[src/rtl/dbg_pkg.sv]
// Shared definitions for the core debug controller: FSM states, abstract
// register numbers, halt cause codes and the dcsr field layout.
package dbg_pkg;

    typedef enum logic [1:0] {
        ST_RUNNING  = 2'd0,
        ST_HALTING  = 2'd1,
        ST_HALTED   = 2'd2,
        ST_RESUMING = 2'd3
    } dbg_state_t;

    localparam logic [15:0] REGNO_GPR_BASE = 16'h1000;
    localparam logic [15:0] REGNO_DCSR     = 16'h07B0;
    localparam logic [15:0] REGNO_DPC      = 16'h07B1;

    localparam logic [2:0] CAUSE_NONE    = 3'd0;
    localparam logic [2:0] CAUSE_HALTREQ = 3'd3;
    localparam logic [2:0] CAUSE_STEP    = 3'd4;

    localparam logic [3:0] XDEBUGVER = 4'd4;
    localparam logic [1:0] PRV_M     = 2'd3;

    // GPR window is 32 consecutive regnos starting at an aligned base.
    function automatic logic is_gpr(input logic [15:0] regno);
        return regno[15:5] == REGNO_GPR_BASE[15:5];
    endfunction

    // Assemble the architecturally visible dcsr value.
    function automatic logic [31:0] dcsr_pack(input logic [2:0] cause, input logic step);
        return {XDEBUGVER, 19'd0, cause, 3'd0, step, PRV_M};
    endfunction

endpackage

[src/rtl/dbg_ar_port.sv]
// Abstract register access port: decodes the regno, drives the register
// file write strobe, raises dcsr/dpc write strobes for the top and holds
// the registered read data returned to the debug module.
module dbg_ar_port
    import dbg_pkg::*;
(
    input  logic        clk,
    input  logic        rst,
    input  logic        accept,
    input  logic        ar_wr,
    input  logic [15:0] ar_ad,
    input  logic [31:0] ar_do,
    input  logic [31:0] dcsr_val,
    input  logic [31:0] dpc_val,
    input  logic [31:0] rf_rdata,
    output logic [31:0] ar_di,
    output logic        rf_we,
    output logic [4:0]  rf_addr,
    output logic [31:0] rf_wdata,
    output logic        dcsr_we,
    output logic        dpc_we
);

    logic        hit_gpr;
    logic        hit_dcsr;
    logic        hit_dpc;
    logic [31:0] rd_mux;

    assign hit_gpr  = is_gpr(ar_ad);
    assign hit_dcsr = (ar_ad == REGNO_DCSR);
    assign hit_dpc  = (ar_ad == REGNO_DPC);

    // GPR writes go straight through; x0 is left for the register file to drop.
    assign rf_we    = accept && ar_wr && hit_gpr;
    assign rf_addr  = ar_ad[4:0];
    assign rf_wdata = ar_do;
    assign dcsr_we  = accept && ar_wr && hit_dcsr;
    assign dpc_we   = accept && ar_wr && hit_dpc;

    // Read source select; unmapped regnos read as zero.
    always_comb begin
        rd_mux = 32'd0;
        if (hit_gpr)
            rd_mux = rf_rdata;
        else if (hit_dcsr)
            rd_mux = dcsr_val;
        else if (hit_dpc)
            rd_mux = dpc_val;
    end

    // Capture read data on an accepted read and hold it until the next one.
    always_ff @(posedge clk or posedge rst) begin
        if (rst)
            ar_di <= 32'd0;
        else if (accept && !ar_wr)
            ar_di <= rd_mux;
    end

endmodule

[src/rtl/core_debug_ctrl.sv]
// Core debug controller: run/halt/resume FSM, dpc and dcsr state, and the
// abstract register access path (in dbg_ar_port).
// Optional single-step support is built when DEBUG_STEP_EN is defined.
module core_debug_ctrl
    import dbg_pkg::*;
(
    input  logic        clk,
    input  logic        rst,
    input  logic        core_halt_req,
    input  logic        core_resume_req,
    input  logic        ar_en,
    input  logic        ar_wr,
    input  logic [15:0] ar_ad,
    input  logic [31:0] ar_do,
    output logic [31:0] ar_di,
    output logic        core_halt,
    output logic        core_resume,
    output logic        core_running,
    output logic        pipe_halt,
    input  logic        pipe_idle,
    input  logic [31:0] pc_next,
    input  logic        instr_retire,
    output logic [31:0] resume_pc,
    output logic        resume_pc_load,
    output logic        rf_we,
    output logic [4:0]  rf_addr,
    output logic [31:0] rf_wdata,
    input  logic [31:0] rf_rdata
);

    dbg_state_t  state_reg;
    dbg_state_t  state_next;
    logic [31:0] dpc_reg;
    logic [2:0]  cause_reg;
    logic [2:0]  pend_cause_reg;
    logic        step_reg;
    logic        ar_accept;
    logic        dcsr_we;
    logic        dpc_we;
    logic        step_done;

    // Abstract commands only take effect while the core is fully halted.
    assign ar_accept = ar_en && (state_reg == ST_HALTED);

`ifdef DEBUG_STEP_EN
    logic stepping_reg;
    logic unused_retire;

    assign unused_retire = 1'b0;
    // Single step finishes on the first retirement after resuming.
    assign step_done = stepping_reg && instr_retire;

    // Step enable bit and "currently stepping" flag.
    always_ff @(posedge clk or posedge rst) begin
        if (rst) begin
            step_reg     <= 1'b0;
            stepping_reg <= 1'b0;
        end else begin
            if (dcsr_we)
                step_reg <= ar_do[2];
            if (state_reg == ST_RESUMING)
                stepping_reg <= step_reg;
            else if (state_reg != ST_RUNNING)
                stepping_reg <= 1'b0;
        end
    end
`else
    logic unused_step_sigs;

    assign unused_step_sigs = dcsr_we ^ instr_retire;
    assign step_done        = 1'b0;

    // Step bit is hardwired to zero without step support.
    always_ff @(posedge clk or posedge rst) begin
        if (rst)
            step_reg <= 1'b0;
        else
            step_reg <= 1'b0;
    end
`endif

    // State register.
    always_ff @(posedge clk or posedge rst) begin
        if (rst)
            state_reg <= ST_RUNNING;
        else
            state_reg <= state_next;
    end

    // Next-state logic and status outputs.
    always_comb begin
        state_next     = state_reg;
        core_running   = 1'b0;
        core_halt      = 1'b0;
        core_resume    = 1'b0;
        resume_pc_load = 1'b0;
        pipe_halt      = 1'b0;
        case (state_reg)
            ST_RUNNING: begin
                core_running = 1'b1;
                if (core_halt_req || step_done)
                    state_next = ST_HALTING;
            end
            ST_HALTING: begin
                pipe_halt = 1'b1;
                if (pipe_idle)
                    state_next = ST_HALTED;
            end
            ST_HALTED: begin
                pipe_halt = 1'b1;
                core_halt = 1'b1;
                // Halt request wins when both are asserted.
                if (core_resume_req && !core_halt_req)
                    state_next = ST_RESUMING;
            end
            ST_RESUMING: begin
                core_resume    = 1'b1;
                resume_pc_load = 1'b1;
                state_next     = ST_RUNNING;
            end
            default: state_next = ST_RUNNING;
        endcase
    end

    // dpc capture on halt, debugger writes, and halt cause bookkeeping.
    always_ff @(posedge clk or posedge rst) begin
        if (rst) begin
            dpc_reg        <= 32'd0;
            cause_reg      <= CAUSE_NONE;
            pend_cause_reg <= CAUSE_NONE;
        end else begin
            // An external halt request outranks a completing step.
            if (state_reg == ST_RUNNING && state_next == ST_HALTING)
                pend_cause_reg <= core_halt_req ? CAUSE_HALTREQ : CAUSE_STEP;
            if (state_reg == ST_HALTING && pipe_idle) begin
                dpc_reg   <= pc_next;
                cause_reg <= pend_cause_reg;
            end else if (dpc_we) begin
                dpc_reg <= ar_do;
            end
        end
    end

    assign resume_pc = dpc_reg;

    dbg_ar_port u_ar_port (
        .clk      (clk),
        .rst      (rst),
        .accept   (ar_accept),
        .ar_wr    (ar_wr),
        .ar_ad    (ar_ad),
        .ar_do    (ar_do),
        .dcsr_val (dcsr_pack(cause_reg, step_reg)),
        .dpc_val  (dpc_reg),
        .rf_rdata (rf_rdata),
        .ar_di    (ar_di),
        .rf_we    (rf_we),
        .rf_addr  (rf_addr),
        .rf_wdata (rf_wdata),
        .dcsr_we  (dcsr_we),
        .dpc_we   (dpc_we)
    );

endmodule
[config.mk]
export PLATFORM = ihp-sg13g2
export DESIGN_NAME = core_debug_ctrl
export DESIGN_NICKNAME = d
export VERILOG_FILES = /design/src/rtl/dbg_pkg.sv /design/src/rtl/dbg_ar_port.sv /design/src/rtl/core_debug_ctrl.sv
export SDC_FILE = /design/constraint.sdc
export NUM_CORES = 1
export LEC_CHECK = 0
export ABC_CLOCK_PERIOD_IN_PS = 2340
export BUFFER_PORTS_ARGS = -buffer_cell sg13g2_buf_1
export CAP_MARGIN = 20
export CORE_MARGIN = 20
export CORE_UTILIZATION = 52
export DETAILED_ROUTE_END_ITERATION = 10
export GPL_TIMING_DRIVEN = 0
export PLACE_DENSITY = 0.91
export SKIP_LAST_GASP = 1
export SYNTH_ARGS = -nofsm -noshare
export SYNTH_HDL_FRONTEND = slang
export SYNTH_HIERARCHICAL = 1
export SYNTH_SLANG_ARGS = --single-unit
[constraint.sdc]
create_clock -name clk -period 2.34 [get_ports clk]
set_input_delay 0.117 -clock clk [delete_from_list [all_inputs] [get_ports clk]]
set_output_delay 0.117 -clock clk [all_outputs]
set_load 0.02 [all_outputs]
# Yosys cells after proc, flatten, opt, wreduce, memory -nomap -nowiden
# Index checks and enable logic that the tools add are counted.
# totals
reg_bits	72
inputBits	120
word_cells	39
# op_classes
n_eq_ne	7
muxes	14
n_reduce_logical	13
# op_table
operator	count
$mux 32	5
$eq 16x11->1 const B	2
$eq 11x8->1 const B	1
$logic_and 1x1->1	8
$pmux 2 s4	1
$mux 2	3
$eq 2x1->1 const B	2
$eq 2x2->1 const B	2
$mux 1	4
$mux 3	1
$logic_not 1->1	2
$logic_not 2->1	1
$reduce_bool 2->1	1
$reduce_or 2->1	1

# Depth between registers and ports, before layout
# Gate-level depths: netlist (run 1).
# logic_depth
depth_word	6
ltp_mapped	12
ltp_nobuf	7

# By module
# The synthesis (run 1) kept the hierarchy.
# by_module_without_submodules
mod	instances	cells_per_inst	area_per_inst_um2	seq_area_each_um2
dbg_ar_port	1	309	4249.9	1567.6
core_debug_ctrl	1	201	3331.2	1861.6

# Worst setup path after synthesis (run 1)
# No wires, ideal clock.
# synth_timing
path_type	input -> register
start	input port ar_ad[11]
end	register dpc_reg[0] (netlist: resume_pc[0])
setup_time_ns	0.123
arrival_time_ns	1.267
required_time_ns	2.217
setup_slack_ns	0.950
cell_stages	12
path_buffers	5
cell_sequence	or4_1 > buf_2 > nor4_2 > nand3_1 > buf_4 > buf_4 > nor3_2 > buf_2 > buf_2 > nor2b_1 > a21oi_1 > a21oi_1
# synth_between
elab_chain_cells	3
# synth_rtl
element	line_no	source
start: declaration	core_debug_ctrl.sv:13	input logic [15:0] ar_ad,
$eq 16x11->1	dbg_ar_port.sv:31	assign hit_dpc = (ar_ad == REGNO_DPC);
$logic_and 1x1->1	dbg_ar_port.sv:38	assign dpc_we = accept && ar_wr && hit_dpc;
net dpc_we	core_debug_ctrl.sv:39	logic dpc_we;
$reduce_bool 2->1 (no source line)	--	
end signal: assignment	core_debug_ctrl.sv:136	dpc_reg <= pc_next;
end signal: assignment	core_debug_ctrl.sv:139	dpc_reg <= ar_do;
end: declaration	core_debug_ctrl.sv:33	logic [31:0] dpc_reg;
# The timed path passes the listed nets, and every way through them passes these cells.
# A chain may end at the register's enable or synchronous reset.

# Worst setup path in the final report (run 1)
# layout_timing
start	input port ar_ad[6]
end	register dpc_reg[20] (netlist: resume_pc[20])
# Same word-level chain as after synthesis.

==> results.cfg, run 1 <==
[detailed_routing]
wl_um = 25800
drt_drc_violations_left = 0
dr_total_vias = 5282
first_iter_violations = 429
viasPerCell = 5.99
ant_nets = 0
dr.pass1.iters = 4
wl_per_cell_um = 29.2

[timing]
fin_crit_sh = 0.973
worstMarginPinSlew_ns = 0.256
holdWs_ns = 0.00549
drv_slew = 0
skew_ns = 0.00475
setup_viol = 0
post-route-min-period_ns = 2.28
drv_fanout = 1
setup_ws_ns = 0.0640
relSlewSlack = 0.898
fmax_mhz = 439
hold_violations = 0
rsz0062_at_grt = true

[synth]
syn-cell-area_um2 = 7570
netlist_instances = 509
avgSynthCellArea_um2 = 14.9
ys_warn_count = 4

[worst_setup_path]
worstSetupPathType = in2reg
worstSetupStartpointType = input pin
path_cells = buf_1, or4_1, buf_2, nor4_2, nand3_1, buf_4, buf_4, buf_1, nor3_2, buf_2, buf_1, buf_2, buf_2, nor2b_1, a21oi_1, a21oi_1, dlygate4sd3_1
crit_path_frequent_cell = buf_2
cpPeakStageDelay_ns = 0.41
cp-end-kind = flop
cp_max_fo = 8
arrival_ns = 2.49
crit_slowest_cell = dlygate4sd3_1
cp.required_ns = 2.56

[outcome]
violations = max-fanout violations
outcome = complete, but fails checks

[global_route]
grt_pass1_vias = 5139
grt_max_degree = 17
grt_pass1_wl_um = 38400
grt_overflow = 0
grt_antenna_before_repair = 0
grt_use_total = 0.134

[die]
start_util = 0.538
n_tap_cell = 0
die_h_um = 161
fp-row-count = 31
die_w_um = 161
core_um2 = 14100
ios = 227
die_area_um2 = 25800

[layout]
final_util = 0.778
instances_no_fill = 882
syn2layout_area_growth_pct = 44.5
drive_gt1_frac = 0.0476
diodes = 0
nets = 994

[clock_network]
path_clk_slew_ns = 0.03
cts_sinks = 70
cts_setup_buffers = 0
cts_buffers = 17
h-tree-depth = 4
cts_buffer_depth = 2
root_buffer = buf_4
clk_latency_ns = 0.33
cts_tree = done

[power]
leakage_nw = 278
ir_drop_v = 0.00877
power_density_nw_per_um2 = 400

[run]
max-cap-violations = 0

[placement]
numPortBuffers = 223
place_inst = 810
gp_congestion = 0.600
hpwl_um = 19600
dp_slack_ns = 0.140

[hold_path]
hold_class = in2reg
==> worst max-delay path: cells and delay by family <==
family                 cells  cell delay (ns)
AO/OA/AOI/OAI              2             0.20
buffers and inverters     10             1.56
AND/OR/NAND/NOR            5             0.60
==> placed cells by master (no fill, tap or decap) <==
cell,count
a21oi_1,64
a22oi_1,32
and2_1,3
and3_1,1
and4_1,1
buf_1,334
buf_2,15
buf_4,8
buf_8,17
dfrbpq_1,70
dlygate4sd3_1,45
inv_1,49
mux2_1,34
nand2_1,34
nand2b_1,2
nand3_1,2
nand3b_1,3
nor2_1,33
nor2b_1,34
nor3_2,1
nor4_1,35
nor4_2,1
o21ai_1,33
or4_1,1
tiehi,3
tielo,26
xor2_1,1
==> routing by layer <==
metal / vias up / routed length (µm) / global-route usage
Metal5: - / 5 / 0
Metal4: 2 / 2900 / 0.0313
Metal3: 380 / 9630 / 0.168
Metal2: 2415 / 13200 / 0.364
Metal1: 2485 / - / -
==> report_power, final <==
part / switching (W) / total [W] / internal [W]
sequential: 0.000154 / 0.00214 / 0.00198
clock: 0.000345 / 0.000873 / 0.000528
combinational: 0.000730 / 0.00136 / 0.000633
==> repair_timing <==
| action | in CTS | in global routing |
|---|---|---|
| hold endpoints to repair | 32 | 1 |
| gates resized for setup | 0 | 2 |
| hold buffers | 44 | 1 |
| endpoints found under the setup margin | 0 | 5 |
==> metrics by stage <==
step / area (µm²) / setup TNS (ns) / power, W
2_1_floorplan: 7760 / 0 / 0.00283
3_3_place_gp: 9380 / 0 / 0.00321
3_5_place_dp: 9750 / 0 / 0.00329
4_1_cts: 10900 / 0 / 0.00433
5_1_grt: 10900 / -0.00913 / 0.00456
6_report: 10900 / 0 / 0.00437
==> area by class of cell <==
| cell class | count | area, µm² |
|---|---|---|
| buffer | 83 | 693 |
| clock buffer | 17 | 392 |
| clock inverter | 10 | 54.4 |
| fill | 589 | 3130 |
| inverter | 39 | 212 |
| multi-input combinational | 315 | 3220 |
| sequential | 70 | 3430 |
| tie | 29 | 210 |
| timing repair buffer | 319 | 2730 |
==> final timing paths <==
path	start	to	slack, ns	cells after the start
max	ar_ad[6]	resume_pc[20]$_DFFE_PP0P_	0.06	17
min reg2reg	pend_cause_reg[2]$_DFFE_PP0P_	pend_cause_reg[2]$_DFFE_PP0P_	0.29	1
max reg2reg	state_reg[1]$_DFF_PP0_	resume_pc[20]$_DFFE_PP0P_	0.16	12
max in group asynchronous	rst	resume_pc[12]$_DFFE_PP0P_	1.61	5
min in group asynchronous	rst	resume_pc[5]$_DFFE_PP0P_	0.17	3
min	ar_do[18]	resume_pc[18]$_DFFE_PP0P_	0.005	3
No activity file was read; power rests on OpenSTA's default activity.
==> inputs of run 2 (changes only) <==
--- a/config.mk
+++ b/config.mk
@@ -6,7 +6,7 @@
 export NUM_CORES = 1
 export LEC_CHECK = 0
 export ABC_CLOCK_PERIOD_IN_PS = 2340
-export BUFFER_PORTS_ARGS = -buffer_cell sg13g2_buf_1
+export BUFFER_PORTS_ARGS = -buffer_cell sg13g2_buf_2
 export CAP_MARGIN = 20
 export CORE_MARGIN = 20
 export CORE_UTILIZATION = 52
==> results.cfg, run 2 (synthesized netlist as in run 1, its figures left out) <==
[outcome]
violations = max-fanout violations
outcome = complete, but fails checks

[run]
max-cap-violations = 0

[worst_setup_path]
worstSetupPathType = in2reg
path_cells = buf_2, or4_1, buf_2, nor4_2, nand3_1, buf_4, buf_4, buf_1, nor3_2, buf_2, buf_1, buf_2, buf_1, nor2b_1, a21oi_1, a21oi_1, dlygate4sd3_1
crit_buf_inv = 10
r2r_cells = 12
ff2ff_setup_slack_ns = 0.13
cpPeakStageDelay_ns = 0.40
cp.required_ns = 2.56
cp_top_family = buffers and inverters
crit_path_frequent_cell = buf_2
r2r_start = state_reg[1]$_DFF_PP0_
worstSetupStartpointType = input pin
r2r-end = resume_pc[2]$_DFFE_PP0P_
cp_max_fo = 8
crit_slowest_cell = dlygate4sd3_1
cp-end-kind = flop
arrival_ns = 2.47

[timing]
drv_fanout = 1
hold_violations = 0
relSlewSlack = 0.891
setup_viol = 0
holdWs_ns = 0.0173
post-route-min-period_ns = 2.26
worstMarginPinSlew_ns = 0.274
fin_crit_sh = 0.964
rsz0062_at_grt = false
drv_slew = 0
skew_ns = 0.00446
setup_tns_ns = 0
fmax_mhz = 443

[power]
ir_drop_v = 0.00836
internal_power_w = 0.00329
switching_share = 0.277
switchingPower_w = 0.00126
p_total_w = 0.00455
leakage_nw = 268
power_density_nw_per_um2 = 397
p_clk_frac = 0.193
p_comb_frac = 0.335
pwr-share-seq = 0.472

[clock_network]
cts_buffers = 17
cts_tree = done
path_clk_slew_ns = 0.03
h-tree-depth = 4
root_buffer = buf_4
cts_buffer_depth = 2
clk_latency_ns = 0.33
cts_sinks = 70

[placement]
place_inst = 810
numPortBuffers = 223
gp_congestion = 0.601
hpwl_um = 19700

[hold_path]
whs_path_depth = 3
whs_endpoint = resume_pc[7]$_DFFE_PP0P_
hold_class = in2reg
hp-start = ar_do[7]

[global_route]
grt_pass1_vias = 5246
grt_pass1_wl_um = 38500
grt_antenna_before_repair = 0
grt_overflow = 0
grt_max_degree = 17
grt_use_total = 0.134

[layout]
syn2layout_area_growth_pct = 51.4
layout_common_cells = buf_2 (237), buf_1 (112), dfrbpq_1 (70), a21oi_1 (64), dlygate4sd3_1 (52)
final_common_cell = buf_2
diodes = 0
fillers = 526
drive_gt1_frac = 0.297
nets = 1001
instances_no_fill = 889

[detailed_routing]
wl_metal3_um = 9810
drt-metal2-wl_um = 13600
viasPerCell = 6.00
wl_metal4_um = 2670
dr_total_vias = 5332
drt_drc_violations_left = 0
wl_um = 26100
first_iter_violations = 514
ant_nets = 0
dr.pass1.iters = 4
wl_per_cell_um = 29.4

[die]
die_w_um = 161
die_h_um = 161
ios = 227
start_util = 0.538
fp-row-count = 31
n_tap_cell = 0
die_area_um2 = 25800
core_um2 = 14100
-- run 2: what timing repair did --
| action | 4_1_cts | 5_1_grt |
|---|---|---|
| gates resized for setup | 0 | 1 |
| endpoints found under the hold margin | 33 | 1 |
| setup endpoints to repair | 0 | 3 |
| hold buffers | 51 | 1 |
| setup buffers | 0 | 0 |
-- run 2: per-stage QoR --
stage                     cell area, µm²  worst slack (ns)  utilization
final                              11500            0.0849        0.814
after global routing               11500           0.00159        0.814
after CTS                          11400             0.190        0.813
after detailed placement           10200             0.177        0.722
after global placement              9790             0.687        0.696
after floorplan                     7760             0.958            -
-- run 2: worst max path at each step --
stage | start | to | slack [ns] | cells after the start
detailed placement | ar_ad[11] | resume_pc[23]$_DFFE_PP0P_ | 0.18 | 16
finish | ar_ad[11] | resume_pc[2]$_DFFE_PP0P_ | 0.08 | 17
global route | ar_ad[11] | resume_pc[2]$_DFFE_PP0P_ | 0.002 | 17
CTS | ar_ad[11] | resume_pc[19]$_DFFE_PP0P_ | 0.19 | 17
floorplan | ar_ad[11] | resume_pc[0]$_DFFE_PP0P_ | 0.96 | 12
global placement | ar_ad[11] | resume_pc[25]$_DFFE_PP0P_ | 0.69 | 13
-- run 2: power groups by stage --
stage / sequential [W] / clock [W] / combinational, W
after floorplan: 0.00225 / 0 / 0.000586
after global placement: 0.00214 / 0 / 0.00116
after detailed placement: 0.00215 / 0 / 0.00123
after CTS: 0.00214 / 0.000878 / 0.00147
after global routing: 0.00217 / 0.000936 / 0.00162
final: 0.00215 / 0.000877 / 0.00152
-- run 2: final cells by class --
type | instances | area [µm²] | area share
Sequential cell | 70 | 3430 | 0.299
Timing Repair Buffer | 326 | 3240 | 0.283
Multi-Input combinational cell | 315 | 3220 | 0.281
Buffer | 83 | 693 | 0.0605
Clock buffer | 17 | 392 | 0.0342
Inverter | 39 | 212 | 0.0185
Tie cell | 29 | 210 | 0.0184
Clock inverter | 10 | 54.4 | 0.00475
-- run 2: worst reg2reg max path, stage by stage (launching register included) --
cell	delay, ns
dfrbpq_1	0.24
nor2b_1	0.18
and2_1	0.17
nand2_1	0.12
nor3_2	0.09
buf_2	0.10
buf_1	0.19
buf_2	0.15
buf_1	0.17
nor2b_1	0.08
a21oi_1	0.10
a21oi_1	0.10
dlygate4sd3_1	0.40
-- run 2: metal layers --
metal	track usage	up-vias	part of all wire
Metal5	0	-	0
Metal1	-	2493	-
Metal2	0.362	2475	0.52
Metal4	0.0273	0	0.10
Metal3	0.175	364	0.38
==> inputs of run 3 (changes only) <==
--- a/config.mk
+++ b/config.mk
@@ -13,6 +13,7 @@
 export DETAILED_ROUTE_END_ITERATION = 10
 export GPL_TIMING_DRIVEN = 0
 export PLACE_DENSITY = 0.91
+export REMOVE_ABC_BUFFERS = 1
 export SKIP_LAST_GASP = 1
 export SYNTH_ARGS = -nofsm -noshare
 export SYNTH_HDL_FRONTEND = slang
==> results.cfg, run 3 (synthesized netlist as in run 1, its figures left out) <==
[outcome]
outcome = complete, but fails checks
violations = max-fanout violations

[timing]
setup_tns_ns = 0
drv_fanout = 1
fmax_mhz = 455
rsz0062_at_grt = false
holdWs_ns = 0.0125
hold_violations = 0
relSlewSlack = 0.888
worstMarginPinSlew_ns = 0.282
setup_viol = 0
drv_slew = 0
setup_ws_ns = 0.143
skew_ns = 0.00541
post-route-min-period_ns = 2.20
fin_crit_sh = 0.939

[layout]
layout_common_cells = buf_2 (227), buf_1 (74), dfrbpq_1 (70), a21oi_1 (64), dlygate4sd3_1 (55)
regArea_um2 = 3430
nets = 948
diodes = 0
final_common_cell = buf_2
syn2layout_area_growth_pct = 45.5
instances_no_fill = 836
multiInputGateArea_um2 = 3220
fillers = 570
drive_gt1_frac = 0.294

[clock_network]
path_clk_slew_ns = 0.03
root_buffer = buf_4
cts_buffer_depth = 2
h-tree-depth = 4
clk_latency_ns = 0.34
cts_buffers = 17
cts_sinks = 70
cts_tree = done

[die]
ios = 227
start_util = 0.538
die_area_um2 = 25800
fp-row-count = 31
core_um2 = 14100
die_w_um = 161
die_h_um = 161
n_tap_cell = 0

[global_route]
grt_pass1_wl_um = 38800
grt_use_total = 0.138
grt_antenna_before_repair = 0
grt_pass1_vias = 4888
grt_overflow = 0
grt_max_degree = 17

[worst_setup_path]
path_cells = buf_2, or4_1, buf_1, buf_1, nor4_2, nand3_1, buf_1, nor3_2, buf_2, buf_2, buf_1, nor2b_1, a21oi_1, a21oi_1, dlygate4sd3_1
worstSetupPathType = in2reg
arrival_ns = 2.42
worstSetupStartpointType = input pin
ff2ff_setup_slack_ns = 0.33
crit_path_frequent_cell = buf_1
cp_max_fo = 8
crit_slowest_cell = dlygate4sd3_1
cp.required_ns = 2.56
cp-end-kind = flop
cpPeakStageDelay_ns = 0.40

[detailed_routing]
wl_um = 26700
first_iter_violations = 424
ant_nets = 0
dr.pass1.iters = 5
wl_per_cell_um = 31.9
drt_drc_violations_left = 0
dr_total_vias = 5135
viasPerCell = 6.14

[hold_path]
hold_class = in2reg

[placement]
hpwl_um = 19800
numPortBuffers = 225
dp_slack_ns = -0.0225
gp_congestion = 0.624
place_inst = 753

[power]
p_total_w = 0.00442
leakage_nw = 288
ir_drop_v = 0.00552
power_density_nw_per_um2 = 402

[run]
max-cap-violations = 0
[run 3: final cells by class]
class                           count  area share
Multi-Input combinational cell    315       0.292
Clock inverter                     10     0.00494
Clock buffer                       17      0.0356
Timing Repair Buffer              356       0.317
Tie cell                           29      0.0191
Sequential cell                    70       0.311
Inverter                           39      0.0193
[run 3: path summary, 6_finish.rpt]
check,start,to,cells past startpoint
max in group asynchronous,rst,u_ar_port/ar_di[25]$_DFFE_PP0P_,5
setup reg to reg,state_reg[1]$_DFF_PP0_,resume_pc[1]$_DFFE_PP0P_,11
setup / recovery,ar_ad[11],resume_pc[1]$_DFFE_PP0P_,15
hold reg to reg,pend_cause_reg[2]$_DFFE_PP0P_,pend_cause_reg[2]$_DFFE_PP0P_,1
min in group asynchronous,rst,u_ar_port/ar_di[9]$_DFFE_PP0P_,2
hold / removal,ar_do[30],resume_pc[30]$_DFFE_PP0P_,3
[run 3: metrics by stage]
| stage | instance area [µm²] | util |
|---|---|---|
| 4_1_cts | 11000 | 0.780 |
| 6_report | 11000 | 0.783 |
| 5_1_grt | 11000 | 0.783 |
| 3_3_place_gp | 9110 | 0.648 |
| 3_5_place_dp | 9650 | 0.687 |
| 2_1_floorplan | 7070 | - |
[run 3: routing by layer]
| layer | vias to the layer above | routed length, µm | GRT usage |
|---|---|---|---|
| Metal4 | 2 | 2730 | 0.0211 |
| Metal5 | - | 11 | 0 |
| Metal1 | 2391 | - | - |
| Metal3 | 335 | 10400 | 0.181 |
| Metal2 | 2407 | 13600 | 0.376 |
[run 3: where the power goes]
part | total, W | internal [W] | switching (W)
Clock | 0.000892 | 0.000528 | 0.000364
Combinational | 0.00141 | 0.000691 | 0.000715
Sequential | 0.00212 | 0.00198 | 0.000143
[run 3: worst max-delay path, delay by kind of cell]
| kind | cells | cell delay, ns |
|---|---|---|
| buf+inv | 8 | 1.43 |
| simple gates | 5 | 0.67 |
| compound gates | 2 | 0.20 |
[run 3: timing repair]
action | in CTS | in global routing
setup buffers | 0 | 1
resized for setup | 0 | 2
hold buffers | 53 | 2
hold endpoints to repair | 33 | 2
setup endpoints to repair | 0 | 7
